`src/rtl/hazard_forward_ctrl_if.sv`:
```
// Bundle of hazard flags into, and pipeline controls out of, hazard_forward_ctrl.
// The master side (decode / comparator logic) drives the equality flags and
// qualifiers; the slave side (the controller) drives mux selects and
// stall/bubble/flush controls.
interface hazard_forward_ctrl_if;
  // Register-compare flags from the forwarding comparators
  logic       id_rs1_eq_ex_rd;
  logic       id_rs1_eq_wb_rd;
  logic       id_rs2_eq_ex_rd;
  logic       id_rs2_eq_wb_rd;
  logic       if_rd_eq_wb_rd;
  // Qualifiers
  logic       id_uses_rs1;
  logic       id_uses_rs2;
  logic       ex_reg_wr;
  logic       wb_reg_wr;
  logic       ex_is_load;
  logic       branch_taken;
  // Controls
  logic [1:0] fwd_a_sel;
  logic [1:0] fwd_b_sel;
  logic       rf_bypass;
  logic       pc_stall;
  logic       if_id_stall;
  logic       id_ex_bubble;
  logic       if_id_flush;

  modport master (
    output id_rs1_eq_ex_rd, id_rs1_eq_wb_rd, id_rs2_eq_ex_rd, id_rs2_eq_wb_rd,
    output if_rd_eq_wb_rd, id_uses_rs1, id_uses_rs2, ex_reg_wr, wb_reg_wr,
    output ex_is_load, branch_taken,
    input  fwd_a_sel, fwd_b_sel, rf_bypass, pc_stall, if_id_stall,
    input  id_ex_bubble, if_id_flush
  );

  modport slave (
    input  id_rs1_eq_ex_rd, id_rs1_eq_wb_rd, id_rs2_eq_ex_rd, id_rs2_eq_wb_rd,
    input  if_rd_eq_wb_rd, id_uses_rs1, id_uses_rs2, ex_reg_wr, wb_reg_wr,
    input  ex_is_load, branch_taken,
    output fwd_a_sel, fwd_b_sel, rf_bypass, pc_stall, if_id_stall,
    output id_ex_bubble, if_id_flush
  );
endinterface

```
`src/rtl/hazard_forward_ctrl.sv`:
```
// hazard_forward_ctrl: turns raw register-compare flags into registered EX
// operand-mux selects, a register-file write-through bypass select, and the
// PC/IF-ID stall, ID/EX bubble and IF/ID flush controls. Owns the load-use
// stall sequencer (LOAD_LAT total stall cycles per hazard) and branch flush.
// Optional build macro HAZARD_STATS_EN adds saturating 16-bit counters
// stall_cycles (cycles with pc_stall) and flush_count (cycles with if_id_flush).
module hazard_forward_ctrl #(
  parameter int LOAD_LAT = 1,   // total stall cycles per load-use hazard, 1..15
  parameter int CNT_W    = 4    // stall-down counter width, 2**CNT_W > LOAD_LAT
) (
  input  logic                 clk,
  input  logic                 rst,
  hazard_forward_ctrl_if.slave hf
`ifdef HAZARD_STATS_EN
  ,
  output logic [15:0]          stall_cycles,
  output logic [15:0]          flush_count
`endif
);

  typedef enum logic {
    RUN   = 1'b0,
    STALL = 1'b1
  } state_t;

  // A LOAD_LAT of 1 is fully covered by the detection cycle, so the
  // sequencer never leaves RUN in that configuration.
  localparam bit             MULTI_CYCLE = (LOAD_LAT > 1);
  localparam logic [CNT_W-1:0] CNT_INIT  = CNT_W'(LOAD_LAT - 1);
  localparam logic [CNT_W-1:0] CNT_LAST  = CNT_W'(1);

  state_t           state_q;
  logic [CNT_W-1:0] cnt_q;

  logic             hz1;
  logic             hz2;
  logic             load_use;

  logic             pc_stall_c;
  logic             if_id_stall_c;
  logic             id_ex_bubble_c;
  logic             if_id_flush_c;

  logic [1:0]       fwd_a_d;
  logic [1:0]       fwd_b_d;
  logic             rf_bypass_d;
  logic [1:0]       fwd_a_q;
  logic [1:0]       fwd_b_q;
  logic             rf_bypass_q;

  // Load-use hazard: the ID instruction needs a value a load in EX has not
  // produced yet, so forwarding cannot help and the pipe must wait.
  assign hz1      = hf.id_uses_rs1 & hf.ex_reg_wr & hf.ex_is_load & hf.id_rs1_eq_ex_rd;
  assign hz2      = hf.id_uses_rs2 & hf.ex_reg_wr & hf.ex_is_load & hf.id_rs2_eq_ex_rd;
  assign load_use = hz1 | hz2;

  // Pipeline controls; a taken branch wins over load-use in RUN because the
  // dependent instruction is being flushed anyway. Held low during reset.
  always_comb begin
    pc_stall_c     = 1'b0;
    if_id_stall_c  = 1'b0;
    id_ex_bubble_c = 1'b0;
    if_id_flush_c  = 1'b0;
    if (!rst) begin
      if (state_q == STALL) begin
        // Only bubbles occupy EX here, so branch_taken is meaningless.
        pc_stall_c     = 1'b1;
        if_id_stall_c  = 1'b1;
        id_ex_bubble_c = 1'b1;
      end else if (hf.branch_taken) begin
        if_id_flush_c  = 1'b1;
        id_ex_bubble_c = 1'b1;
      end else if (load_use) begin
        pc_stall_c     = 1'b1;
        if_id_stall_c  = 1'b1;
        id_ex_bubble_c = 1'b1;
      end
    end
  end

  // Next operand selects: EX result beats WB result since it is newer;
  // a bubble entering ID/EX needs no forwarding at all.
  always_comb begin
    fwd_a_d = 2'b00;
    fwd_b_d = 2'b00;
    if (!id_ex_bubble_c) begin
      if (hf.id_uses_rs1 & hf.ex_reg_wr & hf.id_rs1_eq_ex_rd) begin
        fwd_a_d = 2'b01;
      end else if (hf.id_uses_rs1 & hf.wb_reg_wr & hf.id_rs1_eq_wb_rd) begin
        fwd_a_d = 2'b10;
      end
      if (hf.id_uses_rs2 & hf.ex_reg_wr & hf.id_rs2_eq_ex_rd) begin
        fwd_b_d = 2'b01;
      end else if (hf.id_uses_rs2 & hf.wb_reg_wr & hf.id_rs2_eq_wb_rd) begin
        fwd_b_d = 2'b10;
      end
    end
  end

  // Write-through bypass for the IF register read; independent of stalls.
  assign rf_bypass_d = hf.wb_reg_wr & hf.if_rd_eq_wb_rd;

  // Load-use stall sequencer: the detection cycle counts as the first stall
  // cycle, STALL supplies the remaining LOAD_LAT-1.
  always_ff @(posedge clk or posedge rst) begin
    if (rst) begin
      state_q <= RUN;
      cnt_q   <= '0;
    end else begin
      case (state_q)
        RUN: begin
          if (MULTI_CYCLE && load_use && !hf.branch_taken) begin
            state_q <= STALL;
            cnt_q   <= CNT_INIT;
          end
        end
        STALL: begin
          if (cnt_q == CNT_LAST) begin
            state_q <= RUN;
            cnt_q   <= '0;
          end else begin
            cnt_q   <= cnt_q - CNT_W'(1);
          end
        end
        default: begin
          state_q <= RUN;
          cnt_q   <= '0;
        end
      endcase
    end
  end

  // Registered selects that steer the EX operand muxes next cycle.
  always_ff @(posedge clk or posedge rst) begin
    if (rst) begin
      fwd_a_q     <= 2'b00;
      fwd_b_q     <= 2'b00;
      rf_bypass_q <= 1'b0;
    end else begin
      fwd_a_q     <= fwd_a_d;
      fwd_b_q     <= fwd_b_d;
      rf_bypass_q <= rf_bypass_d;
    end
  end

  assign hf.fwd_a_sel    = fwd_a_q;
  assign hf.fwd_b_sel    = fwd_b_q;
  assign hf.rf_bypass    = rf_bypass_q;
  assign hf.pc_stall     = pc_stall_c;
  assign hf.if_id_stall  = if_id_stall_c;
  assign hf.id_ex_bubble = id_ex_bubble_c;
  assign hf.if_id_flush  = if_id_flush_c;

`ifdef HAZARD_STATS_EN
  logic [15:0] stall_cycles_q;
  logic [15:0] flush_count_q;

  // Saturating event counters for performance inspection.
  always_ff @(posedge clk or posedge rst) begin
    if (rst) begin
      stall_cycles_q <= '0;
      flush_count_q  <= '0;
    end else begin
      if (pc_stall_c && (stall_cycles_q != 16'hFFFF)) begin
        stall_cycles_q <= stall_cycles_q + 16'd1;
      end
      if (if_id_flush_c && (flush_count_q != 16'hFFFF)) begin
        flush_count_q <= flush_count_q + 16'd1;
      end
    end
  end

  assign stall_cycles = stall_cycles_q;
  assign flush_count  = flush_count_q;
`endif

endmodule

```
`src/flat_wrapper.sv`:
```
// flat-port wrapper written by rule: the top's interface ports become plain ports
module hazard_forward_ctrl_flat 
#(
  parameter int LOAD_LAT = 1,                                                   
  parameter int CNT_W    = 4                                                    
)
  (clk, rst, hf_id_rs1_eq_ex_rd, hf_id_rs1_eq_wb_rd, hf_id_rs2_eq_ex_rd, hf_id_rs2_eq_wb_rd, hf_if_rd_eq_wb_rd, hf_id_uses_rs1, hf_id_uses_rs2, hf_ex_reg_wr, hf_wb_reg_wr, hf_ex_is_load, hf_branch_taken, hf_fwd_a_sel, hf_fwd_b_sel, hf_rf_bypass, hf_pc_stall, hf_if_id_stall, hf_id_ex_bubble, hf_if_id_flush);
  hazard_forward_ctrl_if hf_i ();
  input  logic clk;
  input  logic rst;
  input wire logic [$bits(hf_i.id_rs1_eq_ex_rd)-1:0] hf_id_rs1_eq_ex_rd;
  input wire logic [$bits(hf_i.id_rs1_eq_wb_rd)-1:0] hf_id_rs1_eq_wb_rd;
  input wire logic [$bits(hf_i.id_rs2_eq_ex_rd)-1:0] hf_id_rs2_eq_ex_rd;
  input wire logic [$bits(hf_i.id_rs2_eq_wb_rd)-1:0] hf_id_rs2_eq_wb_rd;
  input wire logic [$bits(hf_i.if_rd_eq_wb_rd)-1:0] hf_if_rd_eq_wb_rd;
  input wire logic [$bits(hf_i.id_uses_rs1)-1:0] hf_id_uses_rs1;
  input wire logic [$bits(hf_i.id_uses_rs2)-1:0] hf_id_uses_rs2;
  input wire logic [$bits(hf_i.ex_reg_wr)-1:0] hf_ex_reg_wr;
  input wire logic [$bits(hf_i.wb_reg_wr)-1:0] hf_wb_reg_wr;
  input wire logic [$bits(hf_i.ex_is_load)-1:0] hf_ex_is_load;
  input wire logic [$bits(hf_i.branch_taken)-1:0] hf_branch_taken;
  output wire logic [$bits(hf_i.fwd_a_sel)-1:0] hf_fwd_a_sel;
  output wire logic [$bits(hf_i.fwd_b_sel)-1:0] hf_fwd_b_sel;
  output wire logic [$bits(hf_i.rf_bypass)-1:0] hf_rf_bypass;
  output wire logic [$bits(hf_i.pc_stall)-1:0] hf_pc_stall;
  output wire logic [$bits(hf_i.if_id_stall)-1:0] hf_if_id_stall;
  output wire logic [$bits(hf_i.id_ex_bubble)-1:0] hf_id_ex_bubble;
  output wire logic [$bits(hf_i.if_id_flush)-1:0] hf_if_id_flush;
  assign hf_i.id_rs1_eq_ex_rd = hf_id_rs1_eq_ex_rd;
  assign hf_i.id_rs1_eq_wb_rd = hf_id_rs1_eq_wb_rd;
  assign hf_i.id_rs2_eq_ex_rd = hf_id_rs2_eq_ex_rd;
  assign hf_i.id_rs2_eq_wb_rd = hf_id_rs2_eq_wb_rd;
  assign hf_i.if_rd_eq_wb_rd = hf_if_rd_eq_wb_rd;
  assign hf_i.id_uses_rs1 = hf_id_uses_rs1;
  assign hf_i.id_uses_rs2 = hf_id_uses_rs2;
  assign hf_i.ex_reg_wr = hf_ex_reg_wr;
  assign hf_i.wb_reg_wr = hf_wb_reg_wr;
  assign hf_i.ex_is_load = hf_ex_is_load;
  assign hf_i.branch_taken = hf_branch_taken;
  assign hf_fwd_a_sel = hf_i.fwd_a_sel;
  assign hf_fwd_b_sel = hf_i.fwd_b_sel;
  assign hf_rf_bypass = hf_i.rf_bypass;
  assign hf_pc_stall = hf_i.pc_stall;
  assign hf_if_id_stall = hf_i.if_id_stall;
  assign hf_id_ex_bubble = hf_i.id_ex_bubble;
  assign hf_if_id_flush = hf_i.if_id_flush;
  hazard_forward_ctrl #(.LOAD_LAT(LOAD_LAT), .CNT_W(CNT_W)) u_core (.clk(clk), .rst(rst), .hf(hf_i));
endmodule
```
`config.mk`:
```
export PLATFORM = asap7
export DESIGN_NAME = hazard_forward_ctrl_flat
export DESIGN_NICKNAME = d
export VERILOG_FILES = /design/src/rtl/hazard_forward_ctrl_if.sv /design/src/rtl/hazard_forward_ctrl.sv /design/src/flat_wrapper.sv
export SDC_FILE = /design/constraint.sdc
export NUM_CORES = 1
export LEC_CHECK = 0
export BUFFER_PORTS_ARGS = -buffer_cell BUFx2_ASAP7_75t_R
export CAP_MARGIN = 20
export CORE_AREA = 1.5 1.5 5.6 5.8
export CORNER = BC
export CTS_CLUSTER_DIAMETER = 5
export DETAILED_ROUTE_END_ITERATION = 10
export DIE_AREA = 0 0 7.1 7.3
export PLACE_DENSITY_LB_ADDON = 0.25
export SLEW_MARGIN = 5
export SYNTH_ARGS = -nofsm -noshare
export SYNTH_HDL_FRONTEND = slang
export SYNTH_SLANG_ARGS = --single-unit
```
`constraint.sdc`:
```
# times in ps, capacitances in fF
create_clock -name clk -period 320 [get_ports clk]
set_input_delay 64 -clock clk [delete_from_list [all_inputs] [get_ports clk]]
set_output_delay 64 -clock clk [all_outputs]
set_load 1 [all_outputs]
```
==> impl_metrics.py, run 1 <==
metrics = {
    "sta": {
        "fmax_mhz": 4594,
        "slew_violations": 0,
        "setup_tns_ps": 0,
        "setup_viol": 0,
        "rsz0062_at_grt": "no",
        "fin_worst_skew_ps": 1.673,
        "period_minus_slack_ps": 217.7,
        "worst_pin_slew_ps": 64.41,
        "slew_headroom_pct": 79.87,
        "layout_setup_ws_ps": 102.3,
        "fin_crit_sh_pct": 68.03,
        "timing.final.hold_violations": 0,
    },
    "global_routing": {
        "top_usage_layer": "M2",
        "grt_pass1_wl_um": 200,
        "gr-usage-m2_pct": 5.413,
        "grt_pass1_vias": 534,
        "overflow": 0,
        "groute.usage.overall_pct": 3.251,
        "gr-usage-m3_pct": 4.666,
        "use_m4_pct": 3.731,
        "grt_max_degree": 12,
    },
    "route": {
        "m4_length_um": 25,
        "drc": 0,
        "drt_pre_antenna_iters": 1,
        "vias": 508,
        "antenna_left": 0,
        "m2Wirelength_um": 44,
        "drtIter0Drc": 0,
        "wl_m3_um": 43,
        "post_drt_wl_per_cell_um": 1.099,
        "wl_um": 122,
        "viasPerCell": 4.577,
    },
    "finish": {
        "drive_gt1_share_pct": 43.21,
        "multi_input_area_sq_um": 2.901,
        "area_growth_pct": 41.60,
        "ff_latch_area_sq_um": 3.791,
        "final_cell_area_sq_um": 10.32,
        "diodes": 0,
        "nFillCells": 89,
        "fin_util_pct": 62.93,
        "nNetsFinal": 95,
    },
    "worst_setup_path": {
        "crit_path_top_delay_cell": "DFFASRHQNx1",
        "crit_arrival_ps": 154,
        "cp-end-kind": "output pin",
        "critPathKind": "reg2out",
        "critical-path-max-stage-delay_ps": 59,
        "cp_max_fo": 6,
        "startpoint_type": "register",
        "required_ps": 256,
        "crit_path_cell_trace": "OA211x2 -> NOR2x1 -> BUFx2",
    },
    "power": {
        "p_leak_uw": 0.004667,
        "cellPowerDensity_nw_per_um2": 8198,
        "ir_worst_vdd_v": 0.002225,
    },
    "min_path": {
        "hp-class": "reg2reg",
    },
    "floorplan": {
        "die_h_um": 7.300,
        "die_area_sq_um": 51.83,
        "io_pins": 22,
        "fp.dieW_um": 7.100,
        "row_count": 15,
        "initial_core_util_pct": 44.45,
        "coreArea_sq_um": 16.40,
    },
    "synth": {
        "syn_area_per_cell_sq_um": 0.1488,
        "synthCells": 49,
        "ys_top_cells_by_area": "DFFASRHQNx1 52%, AND4x1 5.6%, OA21x2 5.6%, INVx1 5.4%, AND3x1 4.8%",
        "yosys.area.top_type": "DFFASRHQNx1",
        "synthFlopType": "DFFASRHQNx1",
        "synth_commonest_cells": "10 x DFFASRHQNx1, 9 x INVx1, 4 x AND3x1, 4 x AND4x1, 4 x OA21x2",
        "yosys_warnings": 1,
        "ys_seq_area_share_pct": 52.00,
        "synth_cell_types": 18,
        "async_reset_ff_share_pct": 100.0,
        "syn_area_sq_um": 7.290,
        "yosysTopAreaCellShare_pct": 52.00,
        "yosysMostFrequentCell": "DFFASRHQNx1",
        "ys_ff_latch": 10,
    },
    "clock_tree": {
        "clk_path_buf_depth": 2,
        "cts-resized-gates": 0,
        "cts_hold_buffers": 0,
        "cts_tree": "done",
        "clk_latency_ps": 29,
        "cts_sinks": 10,
        "postCtsSetupBuffers": 0,
        "root_buffer": "BUFx2",
        "clk_pin_slew_ps": 14,
        "h-tree-depth": 1,
        "cts_buffers": 3,
    },
    "status": {
        "outcome": "complete, no violations",
    },
    "placement": {
        "placed_area_sq_um": 9.929,
        "port_buffers": 21,
        "dpl_worst_slack_ps": 103.6,
        "gp_congestion": 0.5486,
        "dp_hpwl_um": 109.6,
    },
    "job": {
        "drv_cap": 0,
    },
}
## power breakdown
part	switching [uW]	total (uW)	leakage, uW	internal (uW)
clock network	15.6	42.1	0.000283	26.5
logic	7.41	14.0	0.00337	6.60
registers	0.246	28.5	0.00102	28.3
## area by class of cell
type                    count  share of cell area [%]
well taps                  30                   8.475
flip-flops and latches     10                   36.72
clock buffers               4                   3.814
inverters                   9                   3.814
repair buffers             21                   14.83
multi-input cells          27                   28.11
tie cells                  10                   4.237
## layer usage
layer / vias up / part of all wire [%]
M7: - / 0
M4: 9 / 20
M6: 0 / 0
M3: 33 / 35
M1: 210 / -
M5: 0 / 8.2
M2: 256 / 36
## path summary, 6_finish.rpt
kind / slack [ps] / start / cells past startpoint / endpoint
worst min-delay path: 39 / u_core.cnt_q[3]$_DFFE_PP0P_ / 1 / u_core.cnt_q[3]$_DFFE_PP0P_
max in group asynchronous: 248 / rst / 2 / u_core.hf.fwd_b_sel[1]$_DFF_PP0_
worst min register to register: 39 / u_core.cnt_q[3]$_DFFE_PP0P_ / 1 / u_core.cnt_q[3]$_DFFE_PP0P_
min in group asynchronous: 56 / rst / 2 / u_core.cnt_q[1]$_DFFE_PP0P_
worst max-delay path: 102 / u_core.state_q$_DFF_PP0_ / 3 / hf_id_ex_bubble
worst max register to register: 184 / u_core.state_q$_DFF_PP0_ / 3 / u_core.cnt_q[3]$_DFFE_PP0P_
## cell usage in the layout, fill, tap and decap left out
cell and count:
BUFx8 1, XNOR2x1 1, OA21x2 4, XOR2x2 1, OR3x1 1, TIEHIx1 10, OA211x2 1, AND3x1 4
XNOR2x2 2, NOR2x1 2, AOI21x1 1, NAND2x1 3, AND2x2 2, DFFASRHQNx1 10, BUFx2 24, AOI22x1 1
INVx1 9, AND4x1 4
## worst max-delay path: cells and delay by family, from the launching register on
family / cells / cell delay (ps)
AOI/OAI and AO/OA: 1 / 43
buffers and inverters: 1 / 14
DFF: 1 / 59
and+or+nand+nor: 1 / 8
## per-stage QoR
step	hold WS (ps)	total power, uW	instances
detailed placement	39.38	43.29	107
global route	40.61	87.40	111
CTS	39.72	85.24	111
global placement	39.21	43.22	107
finish	39.13	84.63	111
floorplan	37.68	36.69	58
## registers in the layout, summed over array words and instances, names as in the netlist
register,cells
u_core.cnt_q,4
u_core.hf.fwd_a_sel,2
u_core.hf.fwd_b_sel,2
u_core.hf.rf_bypass,1
u_core.state_q,1
## cells by family after synthesis
kind of cell	Yosys count	share of synthesized area, %
buffers and inverters	11	7.600
other	1	0.6000
AND/OR/NAND/NOR	16	20.00
flip-flops	10	52.00
AO/OA/AOI/OAI	7	10.80
XOR/XNOR	4	9.000
Note: power is estimated with default switching activity, not from simulation.
==> inputs of run 2 (changes only) <==
- ABC_AREA: unset -> 1
- CORE_AREA: 1.5 1.5 5.6 5.8 -> unset
- CORE_MARGIN: unset -> 1.5
- CORE_UTILIZATION: unset -> 44
- DIE_AREA: 0 0 7.1 7.3 -> unset
- clock period: 320 -> 180 ps (I/O delays scaled with it)
==> impl_metrics.py, run 2 <==
metrics = {
    "route": {
        "drtIter0Drc": 20,
        "wl_um": 129,
        "viasPerCell": 4.221,
        "vias": 515,
        "antenna_left": 0,
        "drt_pre_antenna_iters": 2,
        "drc": 0,
        "post_drt_wl_per_cell_um": 1.057,
    },
    "finish": {
        "layout_common_cells": "24 x BUFx2, 10 x INVx1, 10 x DFFASRHQNx1, 10 x TIEHIx1, 7 x AOI21x1",
        "area_growth_pct": 40.87,
        "nFillCells": 99,
        "regMostFlops": "u_core.cnt_q",
        "drive_gt1_share_pct": 43.48,
        "nNetsFinal": 107,
        "final_common_cell": "BUFx2",
        "largest_register_ffs": 4,
        "final_cell_area_sq_um": 11.26,
        "diodes": 0,
    },
    "sta": {
        "period_minus_slack_ps": 174.2,
        "slew_violations": 0,
        "setup_viol": 0,
        "worst_pin_slew_ps": 33.99,
        "fin_worst_skew_ps": 1.160,
        "fin_crit_sh_pct": 96.76,
        "hold_slack_ps": 18.56,
        "fmax_mhz": 5741,
        "slew_headroom_pct": 89.38,
        "layout_setup_ws_ps": 5.826,
        "timing.final.hold_violations": 0,
    },
    "synth": {
        "synth_cell_types": 19,
        "ys_top_cells_by_area": "DFFASRHQNx1 47%, AOI21x1 10%, INVx1 5.5%, NAND2x1 5.5%, NOR2x1 4.4%",
        "synthAdderAreaFrac_pct": 0,
        "synth_commonest_cells": "10 x DFFASRHQNx1, 10 x INVx1, 7 x AOI21x1",
        "synthFlopType": "DFFASRHQNx1",
        "syn_area_per_cell_sq_um": 0.1427,
        "yosys_warnings": 1,
        "syn_area_sq_um": 7.990,
        "async_reset_ff_share_pct": 100.0,
        "synth_xor_area_share_pct": 6.204,
        "yosysTopAreaCellShare_pct": 47.45,
        "synth_compound_area_share_pct": 12.77,
        "synthCells": 56,
        "ys_ff_latch": 10,
        "yosys.area.top_type": "DFFASRHQNx1",
        "synth_comb_area_leader": "simple AND/OR/NAND/NOR gates",
        "yosys.area_share.simple_pct": 22.63,
        "ys_seq_area_share_pct": 47.45,
    },
    "status": {
        "outcome": "complete, no violations",
    },
    "placement": {
        "dp_hpwl_um": 114.2,
        "dpl_worst_slack_ps": 17.78,
        "gp_congestion": 0.5134,
        "port_buffers": 21,
        "placed_area_sq_um": 10.86,
    },
    "clock_tree": {
        "clk_pin_slew_ps": 13,
        "cts-resized-gates": 0,
        "root_buffer": "BUFx2",
        "cts_hold_buffers": 0,
        "h-tree-depth": 1,
        "clk_latency_ps": 28,
        "postCtsSetupBuffers": 0,
        "clk_path_buf_depth": 2,
        "cts_sinks": 10,
        "cts_tree": "done",
        "cts_buffers": 3,
    },
    "power": {
        "cellPowerDensity_nw_per_um2": 11370,
        "p_leak_uw": 0.005510,
        "ir_worst_vdd_v": 0.002630,
    },
    "floorplan": {
        "initial_core_util_pct": 46.84,
        "die_area_sq_um": 52.72,
        "fp.dieW_um": 7.261,
        "io_pins": 22,
        "row_count": 15,
        "die_h_um": 7.261,
        "coreArea_sq_um": 17.06,
    },
    "worst_setup_path": {
        "crit_start": "u_core.state_q$_DFF_PP0_",
        "crit_arrival_ps": 138,
        "r2r_start": "u_core.state_q$_DFF_PP0_",
        "cp_max_fo": 5,
        "required_ps": 144,
        "cp-end-kind": "output pin",
        "critPathKind": "reg2out",
        "startpoint_type": "register",
    },
    "min_path": {
        "hp-start": "hf_if_rd_eq_wb_rd",
        "hp-class": "in2reg",
    },
    "global_routing": {
        "grt_pass1_vias": 538,
        "overflow": 0,
        "grt_max_degree": 15,
        "grt_pass1_wl_um": 229,
        "groute.usage.overall_pct": 3.657,
    },
    "job": {
        "drv_cap": 0,
    },
}
[run 2: cell count changes after synthesis, moves of 2 or more]
cell,before,now
INVx2,0,2
NAND2x2,0,2
AND4x1,4,0
AOI21x1,1,7
NOR2x1,2,4
NAND2x1,3,5
AND2x4,0,2
OA21x2,4,0
[run 2: final cells by class]
| class | instances | area [sq um] | area share (%) |
|---|---|---|---|
| tap | 30 | 0.8748 | 7.772 |
| multi-input combinational | 30 | 3.324 | 29.53 |
| tie | 10 | 0.4374 | 3.886 |
| sequential | 10 | 3.791 | 33.68 |
| clock buffer | 3 | 0.2187 | 1.943 |
| timing repair buffer | 26 | 1.968 | 17.49 |
| inverter | 13 | 0.6415 | 5.699 |
[run 2: worst paths after layout]
path	to	slack, ps	cells after the start
min reg2reg	u_core.cnt_q[3]$_DFFE_PP0P_	42	1
max	hf_pc_stall	6	5
max reg2reg	u_core.cnt_q[0]$_DFFE_PP0P_	65	3
min in group asynchronous	u_core.state_q$_DFF_PP0_	26	3
max in group asynchronous	u_core.cnt_q[2]$_DFFE_PP0P_	138	3
min	u_core.hf.rf_bypass$_DFF_PP0_	19	2
[run 2: critical path: stages, from the launching register on]
cell         delay, ps
DFFASRHQNx1         46
BUFx3               21
AOI21x1              9
INVx1                8
AOI21x1             11
BUFx2               15
[run 2: routing by layer]
layer  up-vias  track usage (%)  wire length, um
M7           -                0                0
M6           0                0                0
M3          31            6.074               54
M2         252            6.911               49
M1         224                -                -
M4           8            2.920               19
M5           0            2.393                6
[run 2: where the power goes]
group,switching (uW),total [uW],internal [uW],leakage [uW]
combinational,15.8,29.0,13.2,0.00436
sequential,0.455,50.9,50.5,0.00102
clock,25.6,48.0,22.4,0.000130
[run 2: through the flow]
step	power (uW)	TNS [ps]	util [%]	instances
4_1_cts	129.1	0	64.96	120
5_1_grt	133.9	-0.8343	65.98	122
3_3_place_gp	81.17	0	63.68	117
3_5_place_dp	81.44	0	63.68	117
6_report	128.0	0	65.98	122
2_1_floorplan	67.96	0	-	65
[run 2: cell families (layout without fill, tap and decap cells)]
| group | after synthesis | after routing |
|---|---|---|
| AO/OA/AOI/OAI | 9 | 9 |
| AND/OR/NAND/NOR | 18 | 18 |
| XOR/XNOR | 3 | 3 |
| buffers and inverters | 15 | 42 |
| other | 1 | 10 |
| flip-flops | 10 | 10 |
==> inputs of run 3 (changes only) <==
- RECOVER_POWER: unset -> 100
==> impl_metrics.py, run 3 (same netlist as run 2, synthesis figures left out) <==
metrics = {
    "clock_tree": {
        "h-tree-depth": 1,
        "clk_path_buf_depth": 2,
        "clk_latency_ps": 28,
        "clk_pin_slew_ps": 13,
        "cts_tree": "done",
        "cts_buffers": 3,
        "cts_sinks": 10,
        "cts-resized-gates": 0,
        "root_buffer": "BUFx2",
    },
    "finish": {
        "ff_latch_area_sq_um": 3.791,
        "drive_gt1_share_pct": 40.22,
        "final_common_cell": "BUFx2",
        "largest_register_ffs": 4,
        "nNetsFinal": 107,
        "area_growth_pct": 38.50,
        "layout_common_cells": "27 x BUFx2, 12 x INVx1, 10 x DFFASRHQNx1, 10 x TIEHIx1, 7 x AOI21x1",
        "nFillCells": 105,
        "multi_input_area_sq_um": 3.208,
        "diodes": 0,
        "regMostFlops": "u_core.cnt_q",
        "final_cell_area_sq_um": 11.07,
    },
    "sta": {
        "fmax_mhz": 5878,
        "period_minus_slack_ps": 170.1,
        "hold_slack_ps": 18.56,
        "slew_violations": 0,
        "setup_viol": 0,
        "slew_headroom_pct": 84.75,
        "worst_pin_slew_ps": 48.81,
        "layout_setup_ws_ps": 9.881,
        "fin_worst_skew_ps": 1.165,
        "fin_crit_sh_pct": 94.51,
        "setup_tns_ps": 0,
        "rsz0062_at_grt": "no",
        "timing.final.hold_violations": 0,
    },
    "route": {
        "drt_pre_antenna_iters": 2,
        "drtIter0Drc": 23,
        "post_drt_wl_per_cell_um": 1.066,
        "drc": 0,
        "vias": 517,
        "m4_length_um": 19,
        "wl_m3_um": 54,
        "antenna_left": 0,
        "wl_um": 130,
        "viasPerCell": 4.238,
        "m2Wirelength_um": 49,
    },
    "floorplan": {
        "io_pins": 22,
        "coreArea_sq_um": 17.06,
        "die_h_um": 7.261,
        "initial_core_util_pct": 46.84,
        "row_count": 15,
        "die_area_sq_um": 52.72,
        "fp.dieW_um": 7.261,
    },
    "worst_setup_path": {
        "startpoint_type": "register",
        "crit_arrival_ps": 134,
        "cp-end-kind": "output pin",
        "cp_max_fo": 5,
        "r2r_cells": 4,
        "critPathKind": "reg2out",
        "crit_start": "u_core.state_q$_DFF_PP0_",
        "required_ps": 144,
        "ff2ff_setup_slack_ps": 62,
        "endpoint": "hf_pc_stall",
        "r2r-end": "u_core.cnt_q[3]$_DFFE_PP0P_",
        "r2r_start": "u_core.state_q$_DFF_PP0_",
    },
    "global_routing": {
        "grt_pass1_wl_um": 229,
        "grt_max_degree": 15,
        "grt_pass1_vias": 538,
        "groute.usage.overall_pct": 3.657,
        "overflow": 0,
    },
    "power": {
        "p_leak_uw": 0.005198,
        "power.total_uw": 127.5,
        "ir_worst_vdd_v": 0.002627,
        "cellPowerDensity_nw_per_um2": 11520,
    },
    "status": {
        "outcome": "complete, no violations",
    },
    "placement": {
        "dp_hpwl_um": 114.2,
        "port_buffers": 21,
        "gp_congestion": 0.5134,
        "placed_area_sq_um": 10.86,
        "dpl_worst_slack_ps": 17.78,
    },
    "job": {
        "drv_cap": 0,
    },
    "min_path": {
        "hp-class": "in2reg",
        "holdPathStages": 2,
    },
}
-- run 3: cell count changes in the layout (fill, tap and decap cells not counted) --
cell	change
AND2x2	+1
INVx1	+2
INVx2	-2
NAND2x2	-1
NAND2x1	+1
AND2x4	-1
BUFx2	+3
BUFx3	-3
-- run 3: cell type report --
class / instances / share of cell area [%]
tap: 30 / 7.905
clock buffer: 3 / 1.976
sequential: 10 / 34.26
tie: 10 / 3.953
timing repair buffer: 26 / 17.39
multi-input combinational: 30 / 28.99
inverter: 13 / 5.534
-- run 3: worst min-delay path by stage --
stage	slack, ps	endpoint	start
after floorplan	33	u_core.cnt_q[0]$_DFFE_PP0P_	rst
after detailed placement	42	u_core.cnt_q[3]$_DFFE_PP0P_	u_core.cnt_q[3]$_DFFE_PP0P_
after global placement	42	u_core.cnt_q[3]$_DFFE_PP0P_	u_core.cnt_q[3]$_DFFE_PP0P_
after global routing	17	u_core.hf.rf_bypass$_DFF_PP0_	hf_if_rd_eq_wb_rd
after CTS	18	u_core.hf.rf_bypass$_DFF_PP0_	hf_if_rd_eq_wb_rd
final	19	u_core.hf.rf_bypass$_DFF_PP0_	hf_if_rd_eq_wb_rd
-- run 3: worst max-delay path, cell delays in order (launching register included) --
cell and delay, ps:
DFFASRHQNx1 43, BUFx3 20, AOI21x1 8, INVx1 8
AOI21x1 11, BUFx2 15
-- run 3: power by group --
group / switching [uW] / total [uW] / internal (uW)
Combinational: 15.7 / 28.5 / 12.8
Sequential: 0.455 / 50.9 / 50.5
Clock: 25.6 / 48.1 / 22.4
-- run 3: through the flow --
stage / util [%] / std cells
final: 64.87 / 122
after detailed placement: 63.68 / 117
after global placement: 63.68 / 117
after floorplan: - / 65
after CTS: 64.96 / 120
after global routing: 64.87 / 122
-- run 3: metal layers --
metal  vias to the layer above  GRT usage (%)  part of all wire (%)
M5                           0          2.393                   4.6
M4                           8          2.920                    15
M6                           0              0                     0
M2                         254          6.911                    38
M7                           -              0                     0
M3                          31          6.074                    42
M1                         224              -                     -
-- run 3: repair_timing --
| item | in CTS | in global routing |
|---|---|---|
| setup endpoints to repair | 0 | 2 |
| hold buffers | 0 | 0 |
| setup buffers | 0 | 2 |
